--- src/rtl/ldpc_codeword_deserializer.sv ---
// Bit-serial to 16-bit codeword deserializer with a small codeword FIFO feeding the LDPC decoder.
// Flags mid-codeword SOF (frame_err) and codewords dropped on a full FIFO (overflow).
module ldpc_codeword_deserializer #(
  parameter int CODEWORD_WIDTH = 16,
  parameter int FIFO_DEPTH     = 4
) (
  input  logic                          clk,
  input  logic                          rst,
  input  logic                          ser_valid,
  input  logic                          ser_bit,
  input  logic                          ser_sof,
  input  logic                          dec_ready,
  input  logic                          err_clr,
  output logic [CODEWORD_WIDTH-1:0]     cw_out,
  output logic                          decode_en,
  output logic [$clog2(FIFO_DEPTH):0]   fifo_count,
  output logic                          overflow,
  output logic                          frame_err
);

  localparam int BIT_W = $clog2(CODEWORD_WIDTH);
  localparam int PTR_W = $clog2(FIFO_DEPTH);
  localparam int CNT_W = PTR_W + 1;

  typedef enum logic {HUNT, COLLECT} state_e;

  state_e                    state_q, state_d;
  logic [BIT_W-1:0]          bit_cnt_q, bit_cnt_d;
  logic [CODEWORD_WIDTH-1:0] sreg_q, sreg_d;
  logic                      push, frame_set;

  logic [CODEWORD_WIDTH-1:0] mem [FIFO_DEPTH];
  logic [PTR_W-1:0]          wr_ptr_q, rd_ptr_q;
  logic [CNT_W-1:0]          count_q, count_d;
  logic                      pop, full, push_ok, ovf_set;

  logic [CODEWORD_WIDTH-1:0] cw_q;
  logic                      de_q, ovf_q, ferr_q;

  // NOTE: every always_comb output gets a default first so no path leaves it unassigned (no latches).
  always_comb begin
    state_d   = state_q;
    bit_cnt_d = bit_cnt_q;
    sreg_d    = sreg_q;
    push      = 1'b0;
    frame_set = 1'b0;
    if (ser_valid) begin
      case (state_q)
        HUNT: begin
          if (ser_sof) begin
            sreg_d    = '0;
            sreg_d[0] = ser_bit;
            bit_cnt_d = BIT_W'(1);
            state_d   = COLLECT;
          end
        end
        COLLECT: begin
          if (ser_sof) begin
            // Restart framing on the new SOF; the partial word is abandoned.
            frame_set = 1'b1;
            sreg_d    = '0;
            sreg_d[0] = ser_bit;
            bit_cnt_d = BIT_W'(1);
          end else begin
            sreg_d[bit_cnt_q] = ser_bit;
            if (bit_cnt_q == BIT_W'(CODEWORD_WIDTH - 1)) begin
              push      = 1'b1;
              bit_cnt_d = '0;
              state_d   = HUNT;
            end else begin
              bit_cnt_d = bit_cnt_q + BIT_W'(1);
            end
          end
        end
        default: state_d = HUNT;
      endcase
    end
  end

  // A full FIFO still accepts a push when the head leaves in the same cycle.
  always_comb begin
    pop     = (count_q != '0) && dec_ready;
    full    = (count_q == CNT_W'(FIFO_DEPTH));
    push_ok = push && (!full || pop);
    ovf_set = push && !push_ok;
    count_d = count_q;
    if (push_ok && !pop)      count_d = count_q + CNT_W'(1);
    else if (pop && !push_ok) count_d = count_q - CNT_W'(1);
  end

  // NOTE: state registers use non-blocking assignments so all flops update together at the edge.
  always_ff @(posedge clk) begin
    if (rst) begin
      state_q   <= HUNT;
      bit_cnt_q <= '0;
      sreg_q    <= '0;
      wr_ptr_q  <= '0;
      rd_ptr_q  <= '0;
      count_q   <= '0;
      cw_q      <= '0;
      de_q      <= 1'b0;
      ovf_q     <= 1'b0;
      ferr_q    <= 1'b0;
    end else begin
      state_q   <= state_d;
      bit_cnt_q <= bit_cnt_d;
      sreg_q    <= sreg_d;
      count_q   <= count_d;
      de_q      <= pop;
      if (push_ok) wr_ptr_q <= wr_ptr_q + PTR_W'(1);
      if (pop) begin
        rd_ptr_q <= rd_ptr_q + PTR_W'(1);
        cw_q     <= mem[rd_ptr_q];
      end
      ovf_q  <= ovf_set   | (ovf_q  & ~err_clr);
      ferr_q <= frame_set | (ferr_q & ~err_clr);
    end
  end

  // NOTE: storage is not reset; the pointers and count define which entries are live.
  always_ff @(posedge clk) begin
    if (!rst && push_ok) mem[wr_ptr_q] <= sreg_d;
  end

  assign cw_out     = cw_q;
  assign decode_en  = de_q;
  assign fifo_count = count_q;
  assign overflow   = ovf_q;
  assign frame_err  = ferr_q;

endmodule

--- config.mk ---
export PLATFORM = ihp-sg13g2
export DESIGN_NAME = ldpc_codeword_deserializer
export DESIGN_NICKNAME = d
export VERILOG_FILES = /design/src/rtl/ldpc_codeword_deserializer.sv
export SDC_FILE = /design/constraint.sdc
export NUM_CORES = 1
export LEC_CHECK = 0
export CAP_MARGIN = 40
export CORE_MARGIN = 30
export CORE_UTILIZATION = 35
export DETAILED_ROUTE_END_ITERATION = 8
export DONT_BUFFER_PORTS = 1
export GPL_ROUTABILITY_DRIVEN = 0
export PLACE_DENSITY = 0.62
export SYNTH_ARGS = -nofsm -noshare
export SYNTH_HDL_FRONTEND = slang
export SYNTH_SLANG_ARGS = --single-unit
--- constraint.sdc ---
create_clock -name clk -period 1.3 [get_ports clk]
set_input_delay 0.13 -clock clk [delete_from_list [all_inputs] [get_ports clk]]
set_output_delay 0.13 -clock clk [all_outputs]
set_load 0.02 [all_outputs]
# == After elaboration in Yosys (flattened, before gate mapping) ==
# Memory sizes are Yosys's and may differ from the RTL's. A register that Yosys moved wholly into a read port is not among the register bits.
# Cells that the tools add are included.
# totals
mem_bits_rw,64
mem_count,1
out_inout_bits,22
elab_cells,66
regBits,31
in_bits,7
# memory_table
name,depth,width,rd,rd_clocked_by_memory_dff,wr,line_no,text
mem,4,16,1,1,1,32,logic [CODEWORD_WIDTH-1:0] mem [FIFO_DEPTH];
# op_classes
n_lt_le_gt_ge,2
n_addsub,5
n_reduce_logical,15
n_bitwise,6
eq_ne,3
mux,25
# ops
cell,count
16-bit 2-to-1 mux,3
16-bit one-hot mux with 2 select lines,1
16-bit bitwise mux,1
1-bit 2-to-1 mux,12
4-bit 2-to-1 mux,3
4-bit one-hot mux with 2 select lines,1
1-bit logical AND,7
3-bit 2-to-1 mux,2
4-bit by 5-bit less-than comparator with 1-bit output (second input constant),1
2-bit by 1-bit adder with 2-bit output (second input constant),2
4-bit by 1-bit adder with 4-bit output (second input constant),1
1-bit demux with 4-bit select,1
4-bit == test (second input constant),1
4-bit by 1-bit >= comparator with 1-bit output (second input constant),1
1-bit logical NOT,4
3-bit by 1-bit adder with 3-bit output (second input constant),1
3-bit == test (second input constant),1
3-bit nonzero test,1
3-bit by 1-bit subtractor with 3-bit output (second input constant),1
1-bit bitwise AND,2
2-bit inequality test (second input constant),1
1-bit inverter,2
1-bit bitwise OR,2
1-bit one-hot mux with 2 select lines,1
other kinds (3),3

# == Logic depth before layout (Yosys ltp) ==
# Gate-level depths: netlist (run 1).
# depth
depth_word,10
mapped_depth,9
ltp_nobuf,4

# == Worst setup path before layout (run 1) ==
# No wires, ideal clock.
# synth_path
path_kind,register -> register
startpoint,reg bit_cnt_q[1]
endpoint,mem mem[3][10]
setup_ps,118
required_ps,1182
synth_period_minus_slack_ps,1176
n_path_buf,5
path_stages_with_launch,10
slack_ps,124
arrival_ps,1058
path_cell_list,dfrbpq_1 > buf_8 > nand4_1 > buf_4 > or2_1 > buf_4 > or2_1 > buf_8 > buf_16 > mux2_1
# synth_between
elab_chain_cells,9
word_cells_on_any_way,18
cone_classes,order compare (2); eq/ne (1); mux (12); reduce/logical (3)
# synth_lines
item,line_no,text
start: declaration,28,"logic [BIT_W-1:0] bit_cnt_q, bit_cnt_d;"
start signal: assignment,106,bit_cnt_q <= bit_cnt_d;
branches (longest 9 deep; another with 4-bit by 5-bit less-than comparator with 1-bit output),-,
end: declaration,32,
# Several ways; the timed one is not identified.

# == Worst setup path in the final report (run 1) ==
# layout_path
startpoint,reg bit_cnt_q[1]
endpoint,mem mem[2][6]
# Same word-level chain as after synthesis.

==> reports/metrics.csv, run 1 <==
stage,metric,value,unit
synth,mapped cell area,0.0100,mm²
drt,Routed Antenna Nets,0,
worst_setup_path,R2R Path Start,bit_cnt_q[1],
floorplanning,die span in x,229,µm
finish,"commonest cells after routing, fill and taps aside","111 x tiehi, 110 x dfrbpq_1, 58 x buf_1",
pwr,Peak VDD IR,11400,µV
drt,starting DRC count in detailed routing,141,
synth,fraction of synthesized cell area in xor and xnor cells,0.289,%
drt,drt drc,0,
global_routing,Metal4 usage,0,%
floorplanning,boundary pin count,29,
sta,pins over their fanout limit,1,
floorplanning,cell row count,44,
finish,Nets,663,
drt,router iterations before antenna repair,4,
cts,clk buf depth,2,
global_routing,first-pass GRT wire length,27.9,mm
global_routing,grt Metal2 use,11.5,%
hold_path,Hold Path Class,input port to register,
placement,PortBufs,0,
global_routing,Metal3 Use GR,7.75,%
synth,ys flop type,dfrbpq_1,
synth,register bit total from synthesis,111,
synth,Syn Inst Count,496,
synth,post-synthesis compound-gate area fraction,8.49,%
global_routing,global route overflow,0,
sta,Clock Skew,0.00626,ns
sta,Peak Freq,785,MHz
sta,min Tclk post-route,1.27,ns
worst_setup_path,Crit Path Class,register to register,
worst_setup_path,critical path required time,1.48,ns
worst_setup_path,crit path DAT,1.45,ns
sta,final-report max-slew violation count,0,
drt,post-DR wirelength/cell,28.1,µm
global_routing,grt peak-use layer,Metal2,
cts,clk sinks,111,
synth,largest family of logic cells by synthesized area,multiplexers,
drt,Vias/cell,5.89,
floorplanning,Core Region,0.0281,mm²
sta,max_slew headroom,85.4,%
sta,RSZ-0062 raised after global routing,yes,
drt,DRT Wirelength,18.4,mm
global_routing,overall routing resource usage,4.72,%
global_routing,vias in the first global route,3996,
worst_setup_path,CP Capture Type,register,
finish,P&R area growth vs syn,17.2,%
floorplanning,# Taps,0,
floorplanning,die extent in y,229,µm
floorplanning,die area,0.0526,mm²
cts,"Clk Latency, worst-skew pair",0.30,ns
sta,worst hold margin,0.0216,ns
synth,post-synthesis sequential area ratio,54.2,%
run,max-cap violation count,0,
sta,final worst path period share,97.9,%
floorplanning,starting density of the core,35.7,%
cts,CTS H-tree depth,4,
pwr,Lkg Pwr,1080,nW
cts,TritonCTS Buffers,17,
synth,Mean Syn Cell Area,20.2,µm²
sta,final worst slack,0.0269,ns
cts,CTS tree,done,
synth,number of synthesis warnings,1,
global_routing,initial antenna violation count,0,
drt,vias after detailed routing,3860,
placement,Setup WS pre-CTS,-0.0153,ns
worst_setup_path,startpoint types,register,
sta,worst-margin pin slew,0.366,ns
cts,clock slew seen by the registers of the worst setup and hold paths,0.03,ns
cts,clk root buf,buf_8,
worst_setup_path,Crit Path Max Fanout,8,
status,failing checks,max-fanout violations,
sta,final hold violations,0,
synth,mux share of post-synthesis cell area,15.7,%
hold_path,launch point of the worst hold path,dec_ready,
finish,fraction of layout cells with a size suffix above 1,7.02,%
synth,Netlist cell types,34,
global_routing,largest net degree at the start of global routing,35,
synth,simple-gate share of the synthesized area,14.1,%
finish,ant diodes,0,
finish,"commonest non-fill, non-tap cell in the layout",tiehi,
pwr,P per Cell Area,643,mW/mm²
sta,Finish-stage setup viols,0,
worst_setup_path,Worst Setup SP,bit_cnt_q[1],
status,outcome,"complete, but fails checks",
placement,Detailed Place HPWL,13.6,mm
cells in the mapped netlist (9+ instances only):
cell type | instances | share of area, %
dfrbpq_1 | 111 | 54
mux2_1 | 53 | 9.6
o21ai_1 | 51 | 4.6
nand2_1 | 39 | 2.8
and2_1 | 32 | 2.9
a21oi_1 | 27 | 2.4
nor2_1 | 27 | 2.0
buf_1 | 23 | 1.7
mux4_1 | 16 | 6.1
buf_2 | 14 | 1.3
nand4_1 | 13 | 1.4
nand3_1 | 12 | 1.1
inv_1 | 9 | 0.49
what timing repair did:
item | in CTS | in global routing
endpoints found under the setup margin | 19 | 54
endpoints found under the hold margin | 34 | 0
hold buffers | 5 | 0
setup buffers | 2 | 9
pin swaps | 2 | 5
resized for setup | 1 | 12
metal layers:
layer	routed length, µm	share of wire, %
Metal2	9750	53
Metal3	8270	45
Metal4	390	2.1
Metal5	0	0
path summary, 6_finish.rpt:
kind / end / slack (ns) / depth (start not counted)
max: mem[2][6] / 0.03 / 7
min: fifo_count[0] / 0.02 / 2
max reg2reg: mem[2][6] / 0.03 / 7
min reg2reg: mem[2][9] / 0.29 / 2
state kept, by name (all words and copies together), names as in the netlist, 2 cells and up:
register / flops
rd_ptr_q: 2
fifo_count: 3
sreg_q: 16
cw_out: 16
wr_ptr_q: 2
mem: 64
bit_cnt_q: 4
worst max-delay path: stages (launching register included):
cell      delay (ns)
dfrbpq_1        0.18
buf_1           0.15
nor2b_1         0.23
buf_1           0.13
a21oi_1         0.07
a221oi_1        0.14
buf_1           0.16
o21ai_1         0.09
layout make-up:
| cell class | instances | area, µm² |
|---|---|---|
| Timing Repair Buffer | 85 | 842 |
| Clock inverter | 1 | 5.44 |
| Tie cell | 111 | 806 |
| Fill cell | 1686 | 16300 |
| Inverter | 9 | 49.0 |
| Multi-Input combinational cell | 321 | 3880 |
| Clock buffer | 17 | 749 |
| Sequential cell | 111 | 5440 |
through the flow:
step	power [mW]	util [%]	setup TNS, ns	area (µm²)	std cells
6_report	7.57	41.9	0	11800	655
5_1_grt	7.76	41.9	-0.347	11800	655
4_1_cts	7.61	41.2	0	11600	640
3_5_place_dp	4.78	38.2	-0.0647	10700	615
3_3_place_gp	4.78	38.2	0	10700	615
2_1_floorplan	4.79	-	0	10800	606
report_power, final:
| group | internal, mW | switching, mW |
|---|---|---|
| sequential | 4.63 | 0.00367 |
| combinational | 0.0356 | 0.103 |
| clock | 1.84 | 0.951 |
kinds of logic (layout without fill, tap and decap cells):
logic type,count (synthesis),in the layout
XOR/XNOR,2,2
buffers and inverters,63,112
other,1,111
AND/OR/NAND/NOR,161,161
multiplexers,69,69
AO/OA/AOI/OAI,89,89
flip-flops,111,111
No activity file was read; power rests on OpenSTA's default activity.
==> run 2, diff against run 1 <==
- CORE_MARGIN: 30 -> 24
- PLACE_DENSITY: 0.62 -> 0.64
- clock period: 1.3 -> 1.1 ns (I/O delays scaled with it)
==> reports/metrics.csv, run 2 (synthesis results as in run 1) <==
stage,metric,value,unit,change
status,outcome,"complete, but fails checks",,unchanged
status,failing checks,"max-fanout violations, negative setup slack",,was max-fanout violations
worst_setup_path,r2r endpoint,mem[0][10],,was mem[2][6]
worst_setup_path,critical path capture point,mem[0][10],,was mem[2][6]
global_routing,vias in the first global route,4156,,was 3996
sta,final hold violations,0,,unchanged
placement,Detailed Place HPWL,14.0,mm,was 13.6 mm
floorplanning,# Taps,0,,unchanged
cts,clock slew seen by the registers of the worst setup and hold paths,0.03,ns,about the same
finish,Finished Cell Area,0.0123,mm²,was 0.0118 mm²
placement,PortBufs,0,,unchanged
drt,starting DRC count in detailed routing,152,,was 141
finish,"commonest non-fill, non-tap cell in the layout",tiehi,,unchanged
drt,DRT Wirelength,18.4,mm,about the same
sta,setup TNS,-0.847,ns,was 0 ns
worst_setup_path,startpoint types,register,,unchanged
sta,min Tclk post-route,1.16,ns,was 1.27 ns
drt,router iterations before antenna repair,4,,unchanged
sta,Clock Skew,0.00879,ns,was 0.00626 ns
drt,vias after detailed routing,3979,,was 3860
worst_setup_path,CP bufs+invs,3,,unchanged
run,max-cap violation count,0,,unchanged
cts,clk root buf,buf_8,,unchanged
drt,post-DR wirelength/cell,27.0,µm,was 28.1 µm
finish,Top reg by flops,mem,,unchanged
finish,max FFs per register,64,,unchanged
global_routing,global route overflow,0,,unchanged
finish,Nets,691,,was 663
worst_setup_path,Crit Path Class,register to register,,unchanged
worst_setup_path,crit path max-delay cell type,dfrbpq_1,,was nor2b_1
worst_setup_path,"Largest delay share family, worst path",simple AND/OR/NAND/NOR gates,,was buffers and inverters
sta,final worst path period share,106,%,was 97.9%
global_routing,largest net degree at the start of global routing,37,,was 35
global_routing,initial antenna violation count,0,,unchanged
cts,TritonCTS Buffers,17,,unchanged
worst_setup_path,critical path required time,1.29,ns,was 1.48 ns
worst_setup_path,Crit Path Max Fanout,6,,was 8
drt,drt drc,0,,unchanged
worst_setup_path,"Critical Path, Cell by Cell","nand4_1, buf_4, or2_1, or2_2, buf_8, buf_1, mux2_1",,"was buf_1, nor2b_1, buf_1, a21oi_1, a221oi_1, buf_1, o21ai_1"
worst_setup_path,Worst Setup SP,bit_cnt_q[3],,was bit_cnt_q[1]
floorplanning,Core Region,0.0281,mm²,unchanged
pwr,Peak VDD IR,16400,µV,was 11400 µV
sta,max_slew headroom,89.8,%,was 85.4%
sta,Finish-stage setup viols,38,,was 0
worst_setup_path,CP Capture Type,register,,unchanged
finish,ant diodes,0,,unchanged
floorplanning,die area,0.0472,mm²,was 0.0526 mm²
drt,wl on Metal2,10.5,mm,was 9.75 mm
floorplanning,die extent in y,217,µm,was 229 µm
worst_setup_path,"Largest stage delay, worst path",0.19,ns,was 0.23 ns
cts,CTS tree,done,,unchanged
drt,Vias/cell,5.83,,was 5.89
pwr,Lkg Pwr,1060,nW,was 1080 nW
sta,pins over their fanout limit,1,,unchanged
pwr,P per Cell Area,729,mW/mm²,was 643 mW/mm²
worst_setup_path,R2R Path Start,bit_cnt_q[3],,was bit_cnt_q[1]
drt,routed wl Metal4,423,µm,was 390 µm
hold_path,launch point of the worst hold path,ser_sof,,was dec_ready
sta,final-report max-slew violation count,0,,unchanged
worst_setup_path,register-to-register setup slack,-0.06,ns,was 0.03 ns
hold_path,Hold Path Class,input port to register,,unchanged
cts,"Clk Latency, worst-skew pair",0.30,ns,about the same
drt,WL Metal3,7.56,mm,was 8.27 mm
finish,"commonest cells after routing, fill and taps aside","111 x tiehi, 107 x dfrbpq_1, 55 x buf_1",,"was 111 x tiehi, 110 x dfrbpq_1, 58 x buf_1"
floorplanning,die span in x,217,µm,was 229 µm
worst_setup_path,crit path DAT,1.35,ns,was 1.45 ns
drt,Routed Antenna Nets,0,,unchanged
worst_setup_path,cell depth of the worst setup path,7,,unchanged
finish,P&R area growth vs syn,22.5,%,was 17.2%
worst_setup_path,reg2reg path depth,7,,unchanged
drt,Top Layer Used,Metal4,,unchanged
sta,RSZ-0062 raised after global routing,yes,,unchanged
cts,clk sinks,111,,unchanged
floorplanning,starting density of the core,35.7,%,unchanged
placement,"Cell Area, Placed",0.0110,mm²,was 0.0107 mm²
sta,worst-margin pin slew,0.256,ns,was 0.366 ns
global_routing,first-pass GRT wire length,28.8,mm,was 27.9 mm
sta,final worst slack,-0.0635,ns,was 0.0269 ns
sta,Peak Freq,860,MHz,was 785 MHz
global_routing,overall routing resource usage,5.34,%,was 4.72%
floorplanning,cell row count,44,,unchanged
finish,fraction of layout cells with a size suffix above 1,14.3,%,was 7.02%
cts,CTS H-tree depth,4,,unchanged
floorplanning,boundary pin count,29,,unchanged
cts,clk buf depth,2,,unchanged
run 2: cell type report:
type                            instances  area, µm²
Inverter                                9       49.0
Tie cell                              111        806
Sequential cell                       111       5450
Multi-Input combinational cell        321       3940
Fill cell                            1651      15800
Clock buffer                           17        749
Clock inverter                          1       5.44
Timing Repair Buffer                  113       1300
run 2: layer usage:
metal   GRT usage (%)  up-vias
Metal1              -     2105
Metal2           14.1     1812
Metal3           7.85       62
Metal4         0.0647        0
Metal5              0        -
run 2: worst reg2reg max path: cells and delay by family (launching register included):
family                 cells  stage delay, ns
buffers and inverters      3            0.30
DFF                        1            0.19
muxes                      1            0.12
and+or+nand+nor            3            0.45
run 2: power by group:
group	switching (mW)	internal [mW]
clock network	1.12	2.18
logic	0.128	0.0602
registers	0.00424	5.47
total	1.25	7.71
run 2: what timing repair did:
action                                  4_1_cts  5_1_grt
setup buffers                                 6       11
hold buffers                                  5        0
endpoints found under the setup margin       82       89
hold endpoints to repair                     36        0
resized for setup                            26       31
pin swaps                                    12       24
run 2: per-stage QoR:
step                      instances  setup slack, ns  hold WS [ns]  util [%]  total power, mW
after global routing            683           -0.137       0.00724      43.8             9.19
after detailed placement        640          -0.0919         0.190      39.2             5.66
final                           683          -0.0635        0.0293      43.8             8.97
after CTS                       669          -0.0551        0.0144      42.8             9.00
after floorplan                 606          -0.0721         0.269         -             5.66
after global placement          640          -0.0620         0.187      39.2             5.66
run 2: how the worst min path moves through the flow:
stage               endpoint  depth (start not counted)
2_1_floorplan      mem[0][0]                          2
3_3_place_gp       cw_out[0]                          1
3_5_place_dp       cw_out[0]                          1
4_1_cts         bit_cnt_q[3]                          3
5_1_grt        fifo_count[0]                          3
6_report        bit_cnt_q[3]                          3
==> run 3, diff against run 2 <==
- ABC_AREA: not set -> 1
==> reports/metrics.csv, run 3 <==
stage,metric,value,unit,change
drt,post-DR wirelength/cell,20.3,µm,was 27.0 µm
synth,top cell type's share of synthesized area,55.2,%,was 54.2%
status,outcome,"complete, but fails checks",,unchanged
global_routing,largest net degree at the start of global routing,18,,was 37
sta,setup TNS,-4.36,ns,was -0.847 ns
worst_setup_path,crit path DAT,1.38,ns,was 1.35 ns
worst_setup_path,CP Capture Type,register,,unchanged
drt,router iterations before antenna repair,4,,unchanged
finish,Top reg by flops,mem,,unchanged
global_routing,initial antenna violation count,0,,unchanged
pwr,Lkg Pwr,946,nW,was 1060 nW
finish,Fill cells,1629,,was 1651
drt,drt drc,0,,unchanged
cts,TritonCTS Buffers,17,,unchanged
sta,Peak Freq,823,MHz,was 860 MHz
sta,final-report max-slew violation count,0,,unchanged
sta,worst-margin pin slew,0.175,ns,was 0.256 ns
global_routing,vias in the first global route,4741,,was 4156
floorplanning,cell row count,43,,was 44
worst_setup_path,critical path required time,1.27,ns,was 1.29 ns
worst_setup_path,startpoint types,register,,unchanged
hold_path,Hold Path Class,input port to register,,unchanged
synth,Netlist cell types,26,,was 34
sta,pins over their fanout limit,1,,unchanged
floorplanning,die span in x,216,µm,was 217 µm
floorplanning,die extent in y,216,µm,was 217 µm
worst_setup_path,Crit Path Class,register to register,,unchanged
sta,Finish-stage setup viols,69,,was 38
finish,fraction of layout cells with a size suffix above 1,18.6,%,was 14.3%
sta,final worst slack,-0.114,ns,was -0.0635 ns
cts,CTS tree,done,,unchanged
pwr,Peak VDD IR,11900,µV,was 16400 µV
hold_path,launch point of the worst hold path,dec_ready,,was ser_sof
synth,cell taking the most area after synthesis,dfrbpq_1,,unchanged
finish,"commonest cells after routing, fill and taps aside","111 x tiehi, 108 x o21ai_1, 106 x dfrbpq_1",,"was 111 x tiehi, 107 x dfrbpq_1, 55 x buf_1"
worst_setup_path,"Largest delay share family, worst path",simple AND/OR/NAND/NOR gates,,unchanged
cts,clk sinks,111,,unchanged
drt,Vias/cell,5.03,,was 5.83
placement,Detailed Place HPWL,13.5,mm,was 14.0 mm
worst_setup_path,R2R Path Start,bit_cnt_q[2],,was bit_cnt_q[3]
drt,vias after detailed routing,4573,,was 3979
worst_setup_path,"Critical Path, Cell by Cell","nand2_2, nor2_2, nand2_2, nor2b_2, nand2_2, buf_2, nor3_2, buf_8, buf_2, nand2_2, o21ai_1",,"was nand4_1, buf_4, or2_1, or2_2, buf_8, buf_1, mux2_1"
drt,starting DRC count in detailed routing,153,,was 152
cts,clk buf depth,2,,unchanged
drt,WL Metal3,7.46,mm,was 7.56 mm
synth,Syn Inst Count,647,,was 496
floorplanning,Core Region,0.0272,mm²,was 0.0281 mm²
pwr,P per Cell Area,829,mW/mm²,was 729 mW/mm²
sta,Clock Skew,0.00611,ns,was 0.00879 ns
status,failing checks,"max-fanout violations, negative setup slack",,unchanged
worst_setup_path,Crit Path Max Fanout,8,,was 6
run,max-cap violation count,0,,unchanged
sta,final hold violations,0,,unchanged
finish,P&R area growth vs syn,34.7,%,was 22.5%
finish,ant diodes,0,,unchanged
synth,number of synthesis warnings,1,,unchanged
drt,routed wl Metal4,279,µm,was 423 µm
drt,Routed Antenna Nets,0,,unchanged
finish,final cell count without fillers,909,,was 683
worst_setup_path,Worst Setup SP,bit_cnt_q[2],,was bit_cnt_q[3]
worst_setup_path,CP bufs+invs,3,,unchanged
sta,min Tclk post-route,1.21,ns,was 1.16 ns
synth,register bit total from synthesis,111,,unchanged
synth,mapped cell area,0.00985,mm²,was 0.0100 mm²
worst_setup_path,crit path max-delay cell type,dfrbpq_2,,was dfrbpq_1
placement,# placed instances,843,,was 640
cts,"Clk Latency, worst-skew pair",0.30,ns,about the same
floorplanning,boundary pin count,29,,unchanged
worst_setup_path,"Largest stage delay, worst path",0.20,ns,was 0.19 ns
floorplanning,die area,0.0466,mm²,was 0.0472 mm²
placement,"Cell Area, Placed",0.0115,mm²,was 0.0110 mm²
global_routing,global route overflow,0,,unchanged
drt,DRT Wirelength,18.4,mm,about the same
sta,final worst path period share,110,%,was 106%
cts,CTS H-tree depth,4,,unchanged
synth,ys flop type,dfrbpq_1,,unchanged
drt,wl on Metal2,10.7,mm,was 10.5 mm
synth,dominant cells by area after synthesis,"dfrbpq_1 55%, nand2_1 11%, o21ai_1 9.9%",,"was dfrbpq_1 54%, mux2_1 9.6%, mux4_1 6.1%"
finish,Finished Cell Area,0.0133,mm²,was 0.0123 mm²
sta,max_slew headroom,93.0,%,was 89.8%
finish,"commonest non-fill, non-tap cell in the layout",tiehi,,unchanged
floorplanning,starting density of the core,36.2,%,was 35.7%
synth,Mean Syn Cell Area,15.2,µm²,was 20.2 µm²
synth,Commonest cells post-synth,"147 x nand2_1, 111 x dfrbpq_1, 108 x o21ai_1",,"was 111 x dfrbpq_1, 53 x mux2_1, 51 x o21ai_1"
global_routing,overall routing resource usage,5.47,%,was 5.34%
finish,Nets,903,,was 691
cts,clk root buf,buf_8,,unchanged
synth,post-synthesis sequential area ratio,55.2,%,was 54.2%
placement,PortBufs,0,,unchanged
floorplanning,# Taps,0,,unchanged
synth,top-count cell post-synth,nand2_1,,was dfrbpq_1
sta,RSZ-0062 raised after global routing,yes,,unchanged
global_routing,first-pass GRT wire length,29.2,mm,was 28.8 mm
cts,clock slew seen by the registers of the worst setup and hold paths,0.03,ns,about the same
finish,max FFs per register,64,,unchanged
worst_setup_path,CP dominant cell by count,nand2_2,,
## run 3: cell count changes after synthesis, sizes merged, moves of 8 or more
| cell | before | now |
|---|---|---|
| nand4 | 13 | 1 |
| mux4 | 16 | 0 |
| buf | 54 | 33 |
| mux2 | 53 | 0 |
| o21ai | 51 | 108 |
| a21oi | 27 | 53 |
| and2 | 32 | 10 |
| a22oi | 3 | 17 |
| nand2 | 39 | 151 |
| inv | 9 | 95 |
| nand3 | 12 | 20 |
## run 3: cell type report
| class | instances | area (µm²) | share of cell area (%) |
|---|---|---|---|
| Timing Repair Buffer | 153 | 1930 | 14.5 |
| Sequential cell | 111 | 5450 | 41.1 |
| Inverter | 95 | 528 | 3.98 |
| Clock inverter | 1 | 5.44 | 0.0410 |
| Clock buffer | 31 | 851 | 6.41 |
| Multi-Input combinational cell | 407 | 3710 | 27.9 |
| Tie cell | 111 | 806 | 6.07 |
## run 3: kinds of logic (layout without fill, tap and decap cells)
family / count (synthesis) / count (layout) / share of synthesized area, %
buf+inv: 128 / 280 / 9.37
other cells: 1 / 111 / 0.0737
xor+xnor: 2 / 2 / 0.295
compound gates: 179 / 179 / 16.8
simple gates: 226 / 226 / 18.2
flops: 111 / 111 / 55.2
## run 3: worst min-delay path, cell delays in order
cell     delay, ns
inv_1         0.04
o21ai_1       0.10
a21oi_1       0.05
## run 3: timing repair
item,in CTS,in global routing
pin swaps,11,13
hold buffers,6,0
gates resized for setup,56,62
setup buffers,16,14
gates cloned,0,0
endpoints found under the setup margin,66,80
hold endpoints to repair,17,0
## run 3: final timing paths
check                                endpoint  slack (ns)  depth (start not counted)
worst min-delay path            fifo_count[1]        0.03                          3
worst min register to register      mem[0][7]        0.29                          2
worst max register to register     mem[2][10]       -0.11                         11
worst max-delay path               mem[2][10]       -0.11                         11
## run 3: per-layer routing
metal   global-route usage (%)  share of wire (%)  up-vias
Metal5                       0                  0        -
Metal1                       -                  -     2581
Metal2                    14.0                 58     1940
Metal3                    8.47                 40       52
Metal4                       0                1.5        0
## run 3: through the flow
| step | total power [mW] | utilization, % | hold WS [ns] | worst slack [ns] |
|---|---|---|---|---|
| after floorplan | 6.88 | - | 0.233 | -0.151 |
| after global placement | 7.46 | 42.1 | 0.178 | -0.0772 |
| after detailed placement | 7.49 | 42.1 | 0.183 | -0.103 |
| after CTS | 11.1 | 47.1 | 0.0124 | -0.105 |
| after global routing | 11.5 | 48.7 | 0.0250 | -0.189 |
| final | 11.0 | 48.7 | 0.0331 | -0.114 |
## run 3: report_power, final
part / total (mW) / switching (mW) / internal, mW
combinational: 1.52 / 0.904 / 0.612
clock: 3.50 / 1.18 / 2.32
sequential: 5.99 / 0.289 / 5.70
